$ cat src/rtl/uart_tx_fifo_if.sv
// Byte-write handshake into the buffered UART transmitter.
// master drives data/valid, slave (the transmitter) returns ready.
interface uart_tx_fifo_if #(
  parameter int DATA_BITS = 8
);
  logic [DATA_BITS-1:0] in_data;
  logic                 in_valid;
  logic                 in_ready;

  modport master (output in_data, output in_valid, input in_ready);
  modport slave  (input in_data, input in_valid, output in_ready);
endinterface

$ cat src/rtl/uart_tx_fifo.sv
// Buffered UART transmitter: FIFO-fed, back-to-back 8N1 frames on tx, LSB first.
// Optional even parity bit when UART_TX_PARITY_EN is defined (8E1 frames).
//
// state  | meaning
// IDLE   | line high, waiting for a queued byte
// START  | start bit (low)
// DATA   | payload bits, LSB first
// PARITY | even parity bit (UART_TX_PARITY_EN only)
// STOP   | stop bit (high); chains into START when more data is queued
module uart_tx_fifo #(
  parameter int CLKS_PER_BIT = 868,
  parameter int DATA_BITS    = 8,
  parameter int FIFO_DEPTH   = 8
) (
  input  logic                          clk,
  input  logic                          rst,
  uart_tx_fifo_if.slave                 intf,
  output logic                          tx,
  output logic                          busy,
  output logic                          tx_done,
  output logic [$clog2(FIFO_DEPTH):0]   fifo_count
);

  localparam int PTR_W = $clog2(FIFO_DEPTH);
  localparam int CW    = PTR_W + 1;
  localparam int BAUD_W = $clog2(CLKS_PER_BIT);
  localparam int BIT_W = (DATA_BITS > 1) ? $clog2(DATA_BITS) : 1;

`ifdef UART_TX_PARITY_EN
  typedef enum logic [2:0] {IDLE, START, DATA, PARITY, STOP} state_t;
`else
  typedef enum logic [2:0] {IDLE, START, DATA, STOP} state_t;
`endif

  state_t               state;
  logic [BAUD_W-1:0]    baud_cnt;
  logic [BIT_W-1:0]     bit_idx;
  logic [DATA_BITS-1:0] shift;
  logic [PTR_W-1:0]     wr_ptr;
  logic [PTR_W-1:0]     rd_ptr;
  logic [DATA_BITS-1:0] mem [FIFO_DEPTH];
`ifdef UART_TX_PARITY_EN
  logic                 parity_bit;
`endif

  logic full;
  logic empty;
  logic push;
  logic pop;
  logic bit_end;

  assign full    = (fifo_count == CW'(FIFO_DEPTH));
  assign empty   = (fifo_count == '0);
  assign bit_end = (baud_cnt == BAUD_W'(CLKS_PER_BIT - 1));
  assign push    = intf.in_valid && !full;
  // Pops only from IDLE or on the final STOP cycle so the next frame starts with no gap.
  assign pop     = !empty && ((state == IDLE) || ((state == STOP) && bit_end));

  assign intf.in_ready = !full;

  always_ff @(posedge clk) begin
    if (push) begin
      mem[wr_ptr] <= intf.in_data;
    end
  end

  always_ff @(posedge clk or negedge rst) begin
    if (!rst) begin
      wr_ptr     <= '0;
      rd_ptr     <= '0;
      fifo_count <= '0;
    end else begin
      if (push) begin
        wr_ptr <= wr_ptr + PTR_W'(1);
      end
      if (pop) begin
        rd_ptr <= rd_ptr + PTR_W'(1);
      end
      case ({push, pop})
        2'b10:   fifo_count <= fifo_count + CW'(1);
        2'b01:   fifo_count <= fifo_count - CW'(1);
        default: fifo_count <= fifo_count;
      endcase
    end
  end

  // Line outputs are registered from the current state, so tx trails the state by one cycle.
  always_ff @(posedge clk or negedge rst) begin
    if (!rst) begin
      state    <= IDLE;
      baud_cnt <= '0;
      bit_idx  <= '0;
      shift    <= '0;
      tx       <= 1'b1;
      busy     <= 1'b0;
      tx_done  <= 1'b0;
`ifdef UART_TX_PARITY_EN
      parity_bit <= 1'b0;
`endif
    end else begin
      busy    <= (state != IDLE);
      tx_done <= (state == STOP) && bit_end;
      case (state)
        IDLE: begin
          tx       <= 1'b1;
          baud_cnt <= '0;
          if (pop) begin
            shift <= mem[rd_ptr];
`ifdef UART_TX_PARITY_EN
            parity_bit <= ^mem[rd_ptr];
`endif
            state <= START;
          end
        end
        START: begin
          tx <= 1'b0;
          if (bit_end) begin
            baud_cnt <= '0;
            bit_idx  <= '0;
            state    <= DATA;
          end else begin
            baud_cnt <= baud_cnt + BAUD_W'(1);
          end
        end
        DATA: begin
          tx <= shift[0];
          if (bit_end) begin
            baud_cnt <= '0;
            shift    <= shift >> 1;
            if (bit_idx == BIT_W'(DATA_BITS - 1)) begin
`ifdef UART_TX_PARITY_EN
              state <= PARITY;
`else
              state <= STOP;
`endif
            end else begin
              bit_idx <= bit_idx + BIT_W'(1);
            end
          end else begin
            baud_cnt <= baud_cnt + BAUD_W'(1);
          end
        end
`ifdef UART_TX_PARITY_EN
        PARITY: begin
          tx <= parity_bit;
          if (bit_end) begin
            baud_cnt <= '0;
            state    <= STOP;
          end else begin
            baud_cnt <= baud_cnt + BAUD_W'(1);
          end
        end
`endif
        STOP: begin
          tx <= 1'b1;
          if (bit_end) begin
            baud_cnt <= '0;
            if (pop) begin
              shift <= mem[rd_ptr];
`ifdef UART_TX_PARITY_EN
              parity_bit <= ^mem[rd_ptr];
`endif
              state <= START;
            end else begin
              state <= IDLE;
            end
          end else begin
            baud_cnt <= baud_cnt + BAUD_W'(1);
          end
        end
        default: begin
          tx       <= 1'b1;
          baud_cnt <= '0;
          state    <= IDLE;
        end
      endcase
    end
  end

endmodule

$ cat src/flat_wrapper.sv
// flat-port wrapper written by rule: the top's interface ports become plain ports
module uart_tx_fifo_flat 
#(
  parameter int CLKS_PER_BIT = 868,
  parameter int DATA_BITS    = 8,
  parameter int FIFO_DEPTH   = 8
)
  (clk, rst, tx, busy, tx_done, fifo_count, intf_in_data, intf_in_valid, intf_in_ready);
  uart_tx_fifo_if #(.DATA_BITS(DATA_BITS)) intf_i ();
  input  logic clk;
  input  logic rst;
  output logic tx;
  output logic busy;
  output logic tx_done;
  output logic [$clog2(FIFO_DEPTH):0] fifo_count;
  input wire logic [$bits(intf_i.in_data)-1:0] intf_in_data;
  input wire logic [$bits(intf_i.in_valid)-1:0] intf_in_valid;
  output wire logic [$bits(intf_i.in_ready)-1:0] intf_in_ready;
  assign intf_i.in_data = intf_in_data;
  assign intf_i.in_valid = intf_in_valid;
  assign intf_in_ready = intf_i.in_ready;
  uart_tx_fifo #(.CLKS_PER_BIT(CLKS_PER_BIT), .DATA_BITS(DATA_BITS), .FIFO_DEPTH(FIFO_DEPTH)) u_core (.clk(clk), .rst(rst), .intf(intf_i), .tx(tx), .busy(busy), .tx_done(tx_done), .fifo_count(fifo_count));
endmodule
$ cat config.mk
export PLATFORM = ihp-sg13g2
export DESIGN_NAME = uart_tx_fifo_flat
export DESIGN_NICKNAME = d
export VERILOG_FILES = /design/src/rtl/uart_tx_fifo_if.sv /design/src/rtl/uart_tx_fifo.sv /design/src/flat_wrapper.sv
export SDC_FILE = /design/constraint.sdc
export NUM_CORES = 1
export LEC_CHECK = 0
export ABC_AREA = 1
export BUFFER_PORTS_ARGS = -buffer_cell sg13g2_buf_2
export CORE_UTILIZATION = 45
export DETAILED_ROUTE_END_ITERATION = 10
export PLACE_DENSITY_LB_ADDON = 0.12
export SYNTH_ARGS = -nofsm -noshare
export SYNTH_HDL_FRONTEND = slang
export SYNTH_SLANG_ARGS = --single-unit
$ cat constraint.sdc
create_clock -name clk -period 1.5 [get_ports clk]
set_input_delay 0.225 -clock clk [delete_from_list [all_inputs] [get_ports clk]]
set_output_delay 0.225 -clock clk [all_outputs]
set_load 0.01 [all_outputs]
## After elaboration in Yosys (flattened, before gate mapping)

Memories as Yosys holds them, arrays and structs flattened.
Index checks and enable logic that the tools add are counted.

- Bits in registers: 37
- Bits in latches: 0
- RAM bits: 64
- ROM bits: 0
- Output and inout port bits: 8
- Memories: 1

Memories:

| memory | words | width | read ports | clocked after Yosys merged registers in | write ports | RTL line | RTL |
|---|---|---|---|---|---|---|---|
| u_core.mem | 8 | 8 | 1 | 0 | 1 | uart_tx_fifo.sv:41 | `logic [DATA_BITS-1:0] mem [FIFO_DEPTH];` |

- Add/sub/neg operators: 6
- Multipliers: 0
- Divide/modulo/power cells: 0
- $lt $le $gt $ge: 0
- Eq/ne operators: 14
- Shifts and indexed selects: 0
- Multiplexer cells: 21
- Bitwise operators: 0
- Reductions and logical operators: 16

Operators with widths:

| kind | count |
|---|---|
| $mux 3 | 8 |
| $mux 8 | 3 |
| $pmux 8 s3 | 1 |
| $mux 10 | 2 |
| $pmux 3 s4 | 1 |
| $add 10x1->10 const B | 1 |
| $eq 10x10->1 const B | 1 |
| $ne 2x1->1 const B | 5 |
| $add 3x1->3 const B | 3 |
| $pmux 4 s2 | 1 |
| $eq 3x2->1 const B | 2 |
| $pmux 3 s2 | 1 |
| $reduce_bool 3->1 | 2 |
| $reduce_and 5->1 | 1 |
| $add 4x1->4 const B | 1 |
| $eq 4x4->1 const B | 1 |
| $logic_not 4->1 | 1 |
| $reduce_and 4->1 | 1 |
| $reduce_bool 2->1 | 2 |
| $sub 4x1->4 const B | 1 |
| $eq 3x1->1 const B | 1 |
| $eq 3x3->1 const B | 1 |
| $logic_and 1x1->1 | 3 |
| $logic_not 3->1 | 1 |
| 9 further kinds | 12 |

## Longest topological paths before layout

Gate-level depths: netlist (run 1).

- Word-level depth: 7
- Gate-level depth with buffers: 13

## Least setup slack after synthesis (run 1)

OpenSTA, ideal clock, no wires.

- Kind: register to register
- From: register u_core.baud_cnt[0]
- To: register u_core.fifo_count[3]
- Setup time: 124 ps
- Arrival time: 1102 ps
- Setup slack: 274 ps
- Cell stages (with the launch flop): 11
- Buffers on the path: 1
- Clock period less this slack: 1226 ps
- Cell sequence: dfrbpq_1 > nand2_2 > nor3_2 > nand3_1 > nand2_2 > nand3_1 > and2_1 > buf_4 > nor2_2 > nand3_1 > xnor2_1

- Word-level cells in the longest chain between the ends: 6
- Elaborated cells on any way between the ends: 8
- Classes of those cells: eq/ne (3); mux (1); reduce/logical (4)

Ends and longest elaborated chain:

| what | RTL line | RTL |
|---|---|---|
| start: declaration | uart_tx_fifo.sv:36 | `logic [BAUD_W-1:0] baud_cnt;` |
| start signal: assignment | uart_tx_fifo.sv:122 | `baud_cnt <= baud_cnt + BAUD_W'(1);` |
| start signal: assignment | uart_tx_fifo.sv:140 | `baud_cnt <= baud_cnt + BAUD_W'(1);` |
| start signal: assignment | uart_tx_fifo.sv:168 | `baud_cnt <= baud_cnt + BAUD_W'(1);` |
| $eq 10x10->1 (*) | uart_tx_fifo.sv:54 | `assign bit_end = (baud_cnt == BAUD_W'(CLKS_PER_BIT - 1));` |
| $logic_and 1x1->1 (*) | uart_tx_fifo.sv:57 | `assign pop = !empty && ((state == IDLE) \|\| ((state == STOP) && bit_end));` |
| $logic_or 1x1->1 (*) | uart_tx_fifo.sv:57 |  |
| $logic_and 1x1->1 (*) | uart_tx_fifo.sv:57 |  |
| $eq 2x1->1 / $eq 2x2->1 (equally long branches) | uart_tx_fifo.sv:79 | `case ({push, pop})` |
| $pmux 4 s2 / $reduce_bool 2->1 (equally long branches) | n/a |  |
| end signal: assignment | uart_tx_fifo.sv:80 | `2'b10: fifo_count <= fifo_count + CW'(1);` |
| end signal: assignment | uart_tx_fifo.sv:81 | `2'b01: fifo_count <= fifo_count - CW'(1);` |
| end signal: assignment | uart_tx_fifo.sv:82 | `default: fifo_count <= fifo_count;` |
| end: declaration | uart_tx_fifo.sv:21 | `output logic [$clog2(FIFO_DEPTH):0] fifo_count` |

Mark *: on every way between the ends. The rest lies on a longest branch, timed or not.
A chain may end at the register's enable or synchronous reset.

## Worst setup path in the final report (run 1)

- From: register u_core.baud_cnt[0]
- To: register u_core.fifo_count[2]

The elaborated chain is that of the path after synthesis.

==> flow_summary.ini, run 1 <==
[route]
routedWlPerCell_um = 21.7
metal3_length_um = 6600
metal4_length_um = 319
drt-vias-per-instance = 5.66
ant_nets = 0
firstDrtPassIters = 4
metal2_length_um = 7490
routed_wirelength_um = 14400
drtIter0Drc = 209
drc = 0
vias = 3767

[critical_path]
start_kind = register
critical_path_arrival_ns = 1.69
cp-end-kind = register
cp_max_fo = 5
setup.worst_path.class = register to register
worst-r2r-cell-count = 10
cpPeakStageDelay_ns = 0.23
required_ns = 1.73
crit_chain = nand2_2, nor3_2, nand3_1, nand2_2, nand4_1, nand3_1, buf_1, nand4_1, nand2_1, nor2b_2
cpMaxStageDelayCell = nand4_1

[timing]
max_slew_margin_pct = 87.0
worst_slew_pin_slew_ns = 0.325
finalCritPeriodShare_pct = 96.9
tns_ns = 0
setup_viol_count_final = 0
drv_fanout = 1
max_freq_mhz = 688
drv_slew = 0
final_hold_viol_count = 0
finClkSkew_ns = 0.00351
min_period_ns = 1.45

[floorplan]
io_pins = 19
initial_core_util_pct = 45.9
fp.dieH_um = 173
taps = 0
die_x_um = 173
die_area_mm2 = 0.0300
coreArea_mm2 = 0.0187
num_rows = 36

[global_route]
overflow = 0
antenna_found_initial = 0
grt_max_degree = 17
globalRouteTotalUtil_pct = 6.69
grt_pass1_wl_um = 23200
grt_pass1_vias = 3867

[place]
placed_area_mm2 = 0.00938
gp_congestion = 0.440
port_buffers = 18
dp_hpwl_um = 10900

[final_layout]
drive_gt1_share_pct = 11.0
antenna_cells = 0
area_delta_synth_final_pct = 14.7
layout.nets = 666
layout_common_cells = 100 x dfrbpq_1, 72 x o21ai_1, 70 x nand2_1, 64 x tiehi, 61 x inv_1
final_common_cell = dfrbpq_1
finalInstanceArea_mm2 = 0.00988
filler_cell_count = 1079

[logic_synthesis]
synth.distinct_cells = 28
syn_area_mm2 = 0.00861
synth_ff_type = dfrbpq_1
yosysSeqAreaShare_pct = 56.9
synth_seq_cells = 100
netlist_instances = 528
yosys_warnings = 1
syn_avg_cell_area_um2 = 16.3

[outcome]
outcome = complete, but fails checks
violations = max-fanout violations

[power_and_ir_drop]
combPwrFrac_pct = 15.9
p_int_uw = 6190
clockPowerShare_pct = 19.3
p_leak_uw = 0.595
switchingPower_uw = 1690
netSwitchingFraction_pct = 21.4
power_frac_seq_pct = 64.8
vdd_ir_drop_max_v = 0.0109
powerDensity_mw_per_mm2 = 797

[cts]
insertion_delay_ns = 0.35
clockRootBuffer = buf_4
clkSlewWorstSetupHoldPaths_ns = 0.04
cts_buffers = 17
cts_tree = done
htreeDepth = 4
clk_path_buf_depth = 2
cts.sink_count = 100

[worst_hold_path]
hp-class = input pin to register
whs_path_depth = 3

[run]
cap_violations = 0
[cell families after synthesis]
logic type | synth area share [%]
compound gates | 15.4
flops | 56.9
simple gates | 19.9
xor+xnor | 1.52
buf+inv | 6.17
other cells | 0.0843
[registers in the layout, indices dropped and copies added (netlist names)]
register           cells
u_core.wr_ptr          3
u_core.tx              1
u_core.mem            64
u_core.shift           8
u_core.busy            1
u_core.fifo_count      4
u_core.state           2
u_core.rd_ptr          3
u_core.baud_cnt       10
u_core.bit_idx         3
u_core.tx_done         1
[routing by layer]
layer | track usage [%] | vias up | share of wire [%]
Metal1 | - | 2019 | -
Metal2 | 16.4 | 1703 | 52
Metal3 | 10.9 | 45 | 46
Metal4 | 0 | 0 | 2.2
Metal5 | 0 | - | 0
[worst paths after layout]
kind                                               from  slack, ns                               end
setup / recovery           u_core.baud_cnt[0]$_DFF_PN0_       0.05  u_core.fifo_count[2]$_DFFE_PN0P_
max in group asynchronous                           rst       1.06      u_core.rd_ptr[1]$_DFFE_PN0P_
hold / removal                          intf_in_data[6]       0.05        u_core.mem[4][6]$_DFFE_PP_
hold reg to reg              u_core.mem[0][7]$_DFFE_PP_       0.29        u_core.mem[0][7]$_DFFE_PP_
setup reg to reg           u_core.baud_cnt[0]$_DFF_PN0_       0.05  u_core.fifo_count[2]$_DFFE_PN0P_
min in group asynchronous                           rst       0.13       u_core.state[1]$_DFFE_PN0P_
[critical path, delay by kind of cell (launching register included)]
kind,cells,cell delay (ns)
buffers and inverters,1,0.12
flip-flops,1,0.21
AND/OR/NAND/NOR,9,1.01
[timing repair]
| item | 4_1_cts | 5_1_grt |
|---|---|---|
| resized for setup | 0 | 1 |
| endpoints found under the setup margin | 0 | 1 |
| hold buffers | 0 | 0 |
| setup buffers | 0 | 6 |
[synthesized netlist by cell type, types with 2 or more instances]
| cell type | count | share of area [%] |
|---|---|---|
| dfrbpq_1 | 100 | 57 |
| o21ai_1 | 72 | 7.6 |
| nand2_1 | 70 | 5.9 |
| inv_1 | 49 | 3.1 |
| a21oi_1 | 44 | 4.6 |
| nor2_1 | 42 | 3.5 |
| nand3_1 | 23 | 2.4 |
| nand2b_1 | 21 | 2.2 |
| buf_2 | 13 | 1.4 |
| nand2_2 | 12 | 1.5 |
| a22oi_1 | 11 | 1.4 |
| nor3_1 | 10 | 1.1 |
| a21o_1 | 9 | 1.3 |
| buf_1 | 9 | 0.76 |
| xnor2_1 | 9 | 1.5 |
| nor3_2 | 7 | 1.3 |
| nor2_2 | 5 | 0.63 |
| inv_2 | 4 | 0.34 |
| a221oi_1 | 3 | 0.51 |
| nand4_1 | 3 | 0.38 |
| nor2b_1 | 3 | 0.32 |
| and2_1 | 2 | 0.21 |
| buf_4 | 2 | 0.34 |
[layout make-up]
class	count	area (µm²)	share of cell area, %
tie cells	64	464	4.70
inverters	53	296	2.99
clock inverters	12	65.3	0.661
clock buffers	17	392	3.97
multi-input cells	349	3180	32.1
repair buffers	70	590	5.97
flip-flops and latches	100	4900	49.6
[through the flow]
step	power [µW]	cells	setup WS, ns	hold WS, ns	util (%)
2_1_floorplan	6020	591	0.274	0.250	-
6_report	7880	665	0.0460	0.0498	52.7
3_3_place_gp	6340	630	0.192	0.271	50.0
4_1_cts	7920	659	0.0945	0.0313	52.5
3_5_place_dp	6390	630	0.116	0.279	50.0
5_1_grt	8250	665	-0.0548	0.0210	52.7
[power by group through the flow]
stage | combinational (µW) | sequential [µW] | clock, µW
after floorplan | 961 | 5060 | 0
after global placement | 1200 | 5140 | 0
after detailed placement | 1240 | 5150 | 0
after CTS | 1250 | 5110 | 1550
after global routing | 1430 | 5170 | 1660
final | 1250 | 5110 | 1520
Power figures use the tool's default switching activity.
==> inputs of run 2 (changes only) <==
Settings changed: CORE_UTILIZATION 45 to 40.
==> run 2 against run 1 <==
Against the previous run:
- the flow still finishes with violations (max-fanout violations)
- sequential cell count is the same
- via count decreased by 1.5%
- setup slack better by 0.079 ns
- core utilization is 4.2 points lower
- final area is 3.1% higher
- maximum frequency increased by 5.7%
- power rose by 12%
- critical path depth is the same
- largest power group unchanged
==> flow_summary.ini, run 2 (synthesis results as in run 1) <==
[critical_path]
start_kind = register
worst-r2r-cell-count = 10
critical_path_arrival_ns = 1.55
required_ns = 1.68
rr_startpoint = u_core.baud_cnt[0]$_DFF_PN0_
worstSetupStartpoint = u_core.baud_cnt[0]$_DFF_PN0_
setup.worst_path.class = register to register
cp_max_fo = 5
critPathCapture = u_core.fifo_count[3]$_DFFE_PN0P_
reg2reg_slack_ns = 0.12
worstReg2RegEnd = u_core.fifo_count[3]$_DFFE_PN0P_
cp-end-kind = register

[run]
cap_violations = 0

[outcome]
outcome = complete, but fails checks
violations = max-fanout violations

[timing]
final_hold_viol_count = 0
finalCritPeriodShare_pct = 91.7
setup_viol_count_final = 0
max_freq_mhz = 727
drv_slew = 0
min_period_ns = 1.38
fin_ws_ns = 0.125
worst_slew_pin_slew_ns = 0.317
holdWs_ns = 0.0967
max_slew_margin_pct = 87.4
finClkSkew_ns = 0.00393
drv_fanout = 1

[route]
ant_nets = 0
vias = 3712
routedWlPerCell_um = 23.4
drtIter0Drc = 198
routed_wirelength_um = 15400
drc = 0
drt-vias-per-instance = 5.63
firstDrtPassIters = 4

[global_route]
grt_pass1_wl_um = 24900
grt_use_metal2_pct = 15.5
globalRouteTotalUtil_pct = 6.61
grt_pass1_vias = 3933
antenna_found_initial = 0
use_metal3_pct = 11.4
overflow = 0
busiest_layer = Metal2
grt_use_metal4_pct = 0
grt_max_degree = 17

[final_layout]
area_delta_synth_final_pct = 18.3
regMostFlops = u_core.mem
largest_reg_flops = 64
final_common_cell = dfrbpq_1
drive_gt1_share_pct = 11.2
post-route-util_pct = 48.5
layout.nets = 660
layout_common_cells = 100 x dfrbpq_1, 72 x o21ai_1, 70 x nand2_1, 64 x tiehi, 61 x inv_1
antenna_cells = 0
filler_cell_count = 1227
largestRegisters = u_core.mem x64, u_core.baud_cnt x10, u_core.shift x8

[cts]
cts.sink_count = 100
clkSlewWorstSetupHoldPaths_ns = 0.03
insertion_delay_ns = 0.29
cts_buffers = 17
htreeDepth = 4
clk_path_buf_depth = 2
clockRootBuffer = buf_8
cts_tree = done

[floorplan]
die_area_mm2 = 0.0330
fp.dieH_um = 182
taps = 0
io_pins = 19
die_x_um = 182
num_rows = 38
coreArea_mm2 = 0.0210
initial_core_util_pct = 41.0

[place]
port_buffers = 18
dp_hpwl_um = 11700
dp_slack_ns = 0.120
gp_congestion = 0.439

[worst_hold_path]
hp-class = input pin to register

[power_and_ir_drop]
p_leak_uw = 0.733
powerDensity_mw_per_mm2 = 865
vdd_ir_drop_max_v = 0.0131
run 2: cell types whose count changed in the layout (fill, tap and decap cells not counted), sizes merged:
cell,delta
buf,-6
run 2: metal layers:
layer | share of wire (%) | wire length [µm]
Metal5 | 0 | 0
Metal3 | 47 | 7310
Metal4 | 1.9 | 301
Metal2 | 51 | 7830
run 2: worst min path at each step:
stage	slack (ns)	start	depth (start not counted)	to
6_report	0.1	intf_in_data[0]	3	u_core.mem[4][0]$_DFFE_PP_
5_1_grt	0.08	intf_in_data[6]	3	u_core.mem[4][6]$_DFFE_PP_
4_1_cts	0.08	intf_in_data[0]	3	u_core.mem[4][0]$_DFFE_PP_
3_5_place_dp	0.28	u_core.shift[0]$_DFFE_PN0P_	1	u_core.tx$_DFF_PN1_
3_3_place_gp	0.27	u_core.baud_cnt[0]$_DFF_PN0_	1	u_core.baud_cnt[0]$_DFF_PN0_
2_1_floorplan	0.25	u_core.shift[0]$_DFFE_PN0P_	1	u_core.tx$_DFF_PN1_
run 2: worst max-delay path, cell delays in order, from the launching register on:
cell	delay, ns
dfrbpq_1	0.21
nand2_2	0.10
nor3_2	0.10
nand3_1	0.12
nand2_2	0.08
nand3_1	0.17
nand2_2	0.07
nand3_1	0.17
nand2_2	0.05
nand3_1	0.09
xnor2_1	0.10
run 2: area by class of cell:
| cell class | instances | area, µm² | area share [%] |
|---|---|---|---|
| inverter | 53 | 296 | 2.90 |
| sequential | 100 | 4900 | 48.1 |
| clock buffer | 17 | 749 | 7.35 |
| tie | 64 | 464 | 4.56 |
| timing repair buffer | 64 | 544 | 5.34 |
| clock inverter | 12 | 65.3 | 0.641 |
| multi-input combinational | 349 | 3180 | 31.1 |
run 2: per-stage QoR:
step | total power, µW | std cells | area (µm²) | TNS, ns
after floorplan | 6020 | 591 | 9070 | 0
after global placement | 6370 | 626 | 9350 | 0
after detailed placement | 6420 | 626 | 9350 | 0
after CTS | 8880 | 655 | 10200 | 0
after global routing | 9230 | 659 | 10200 | -0.00267
final | 8820 | 659 | 10200 | 0
run 2: report_power, final:
| group | switching (µW) | internal [µW] |
|---|---|---|
| combinational | 709 | 561 |
| clock | 801 | 1620 |
| sequential | 315 | 4810 |
| total | 1820 | 6990 |
run 2: repair_timing:
item,CTS,global route
gates resized for setup,0,0
setup endpoints to repair,0,2
hold buffers,0,0
setup buffers,0,4
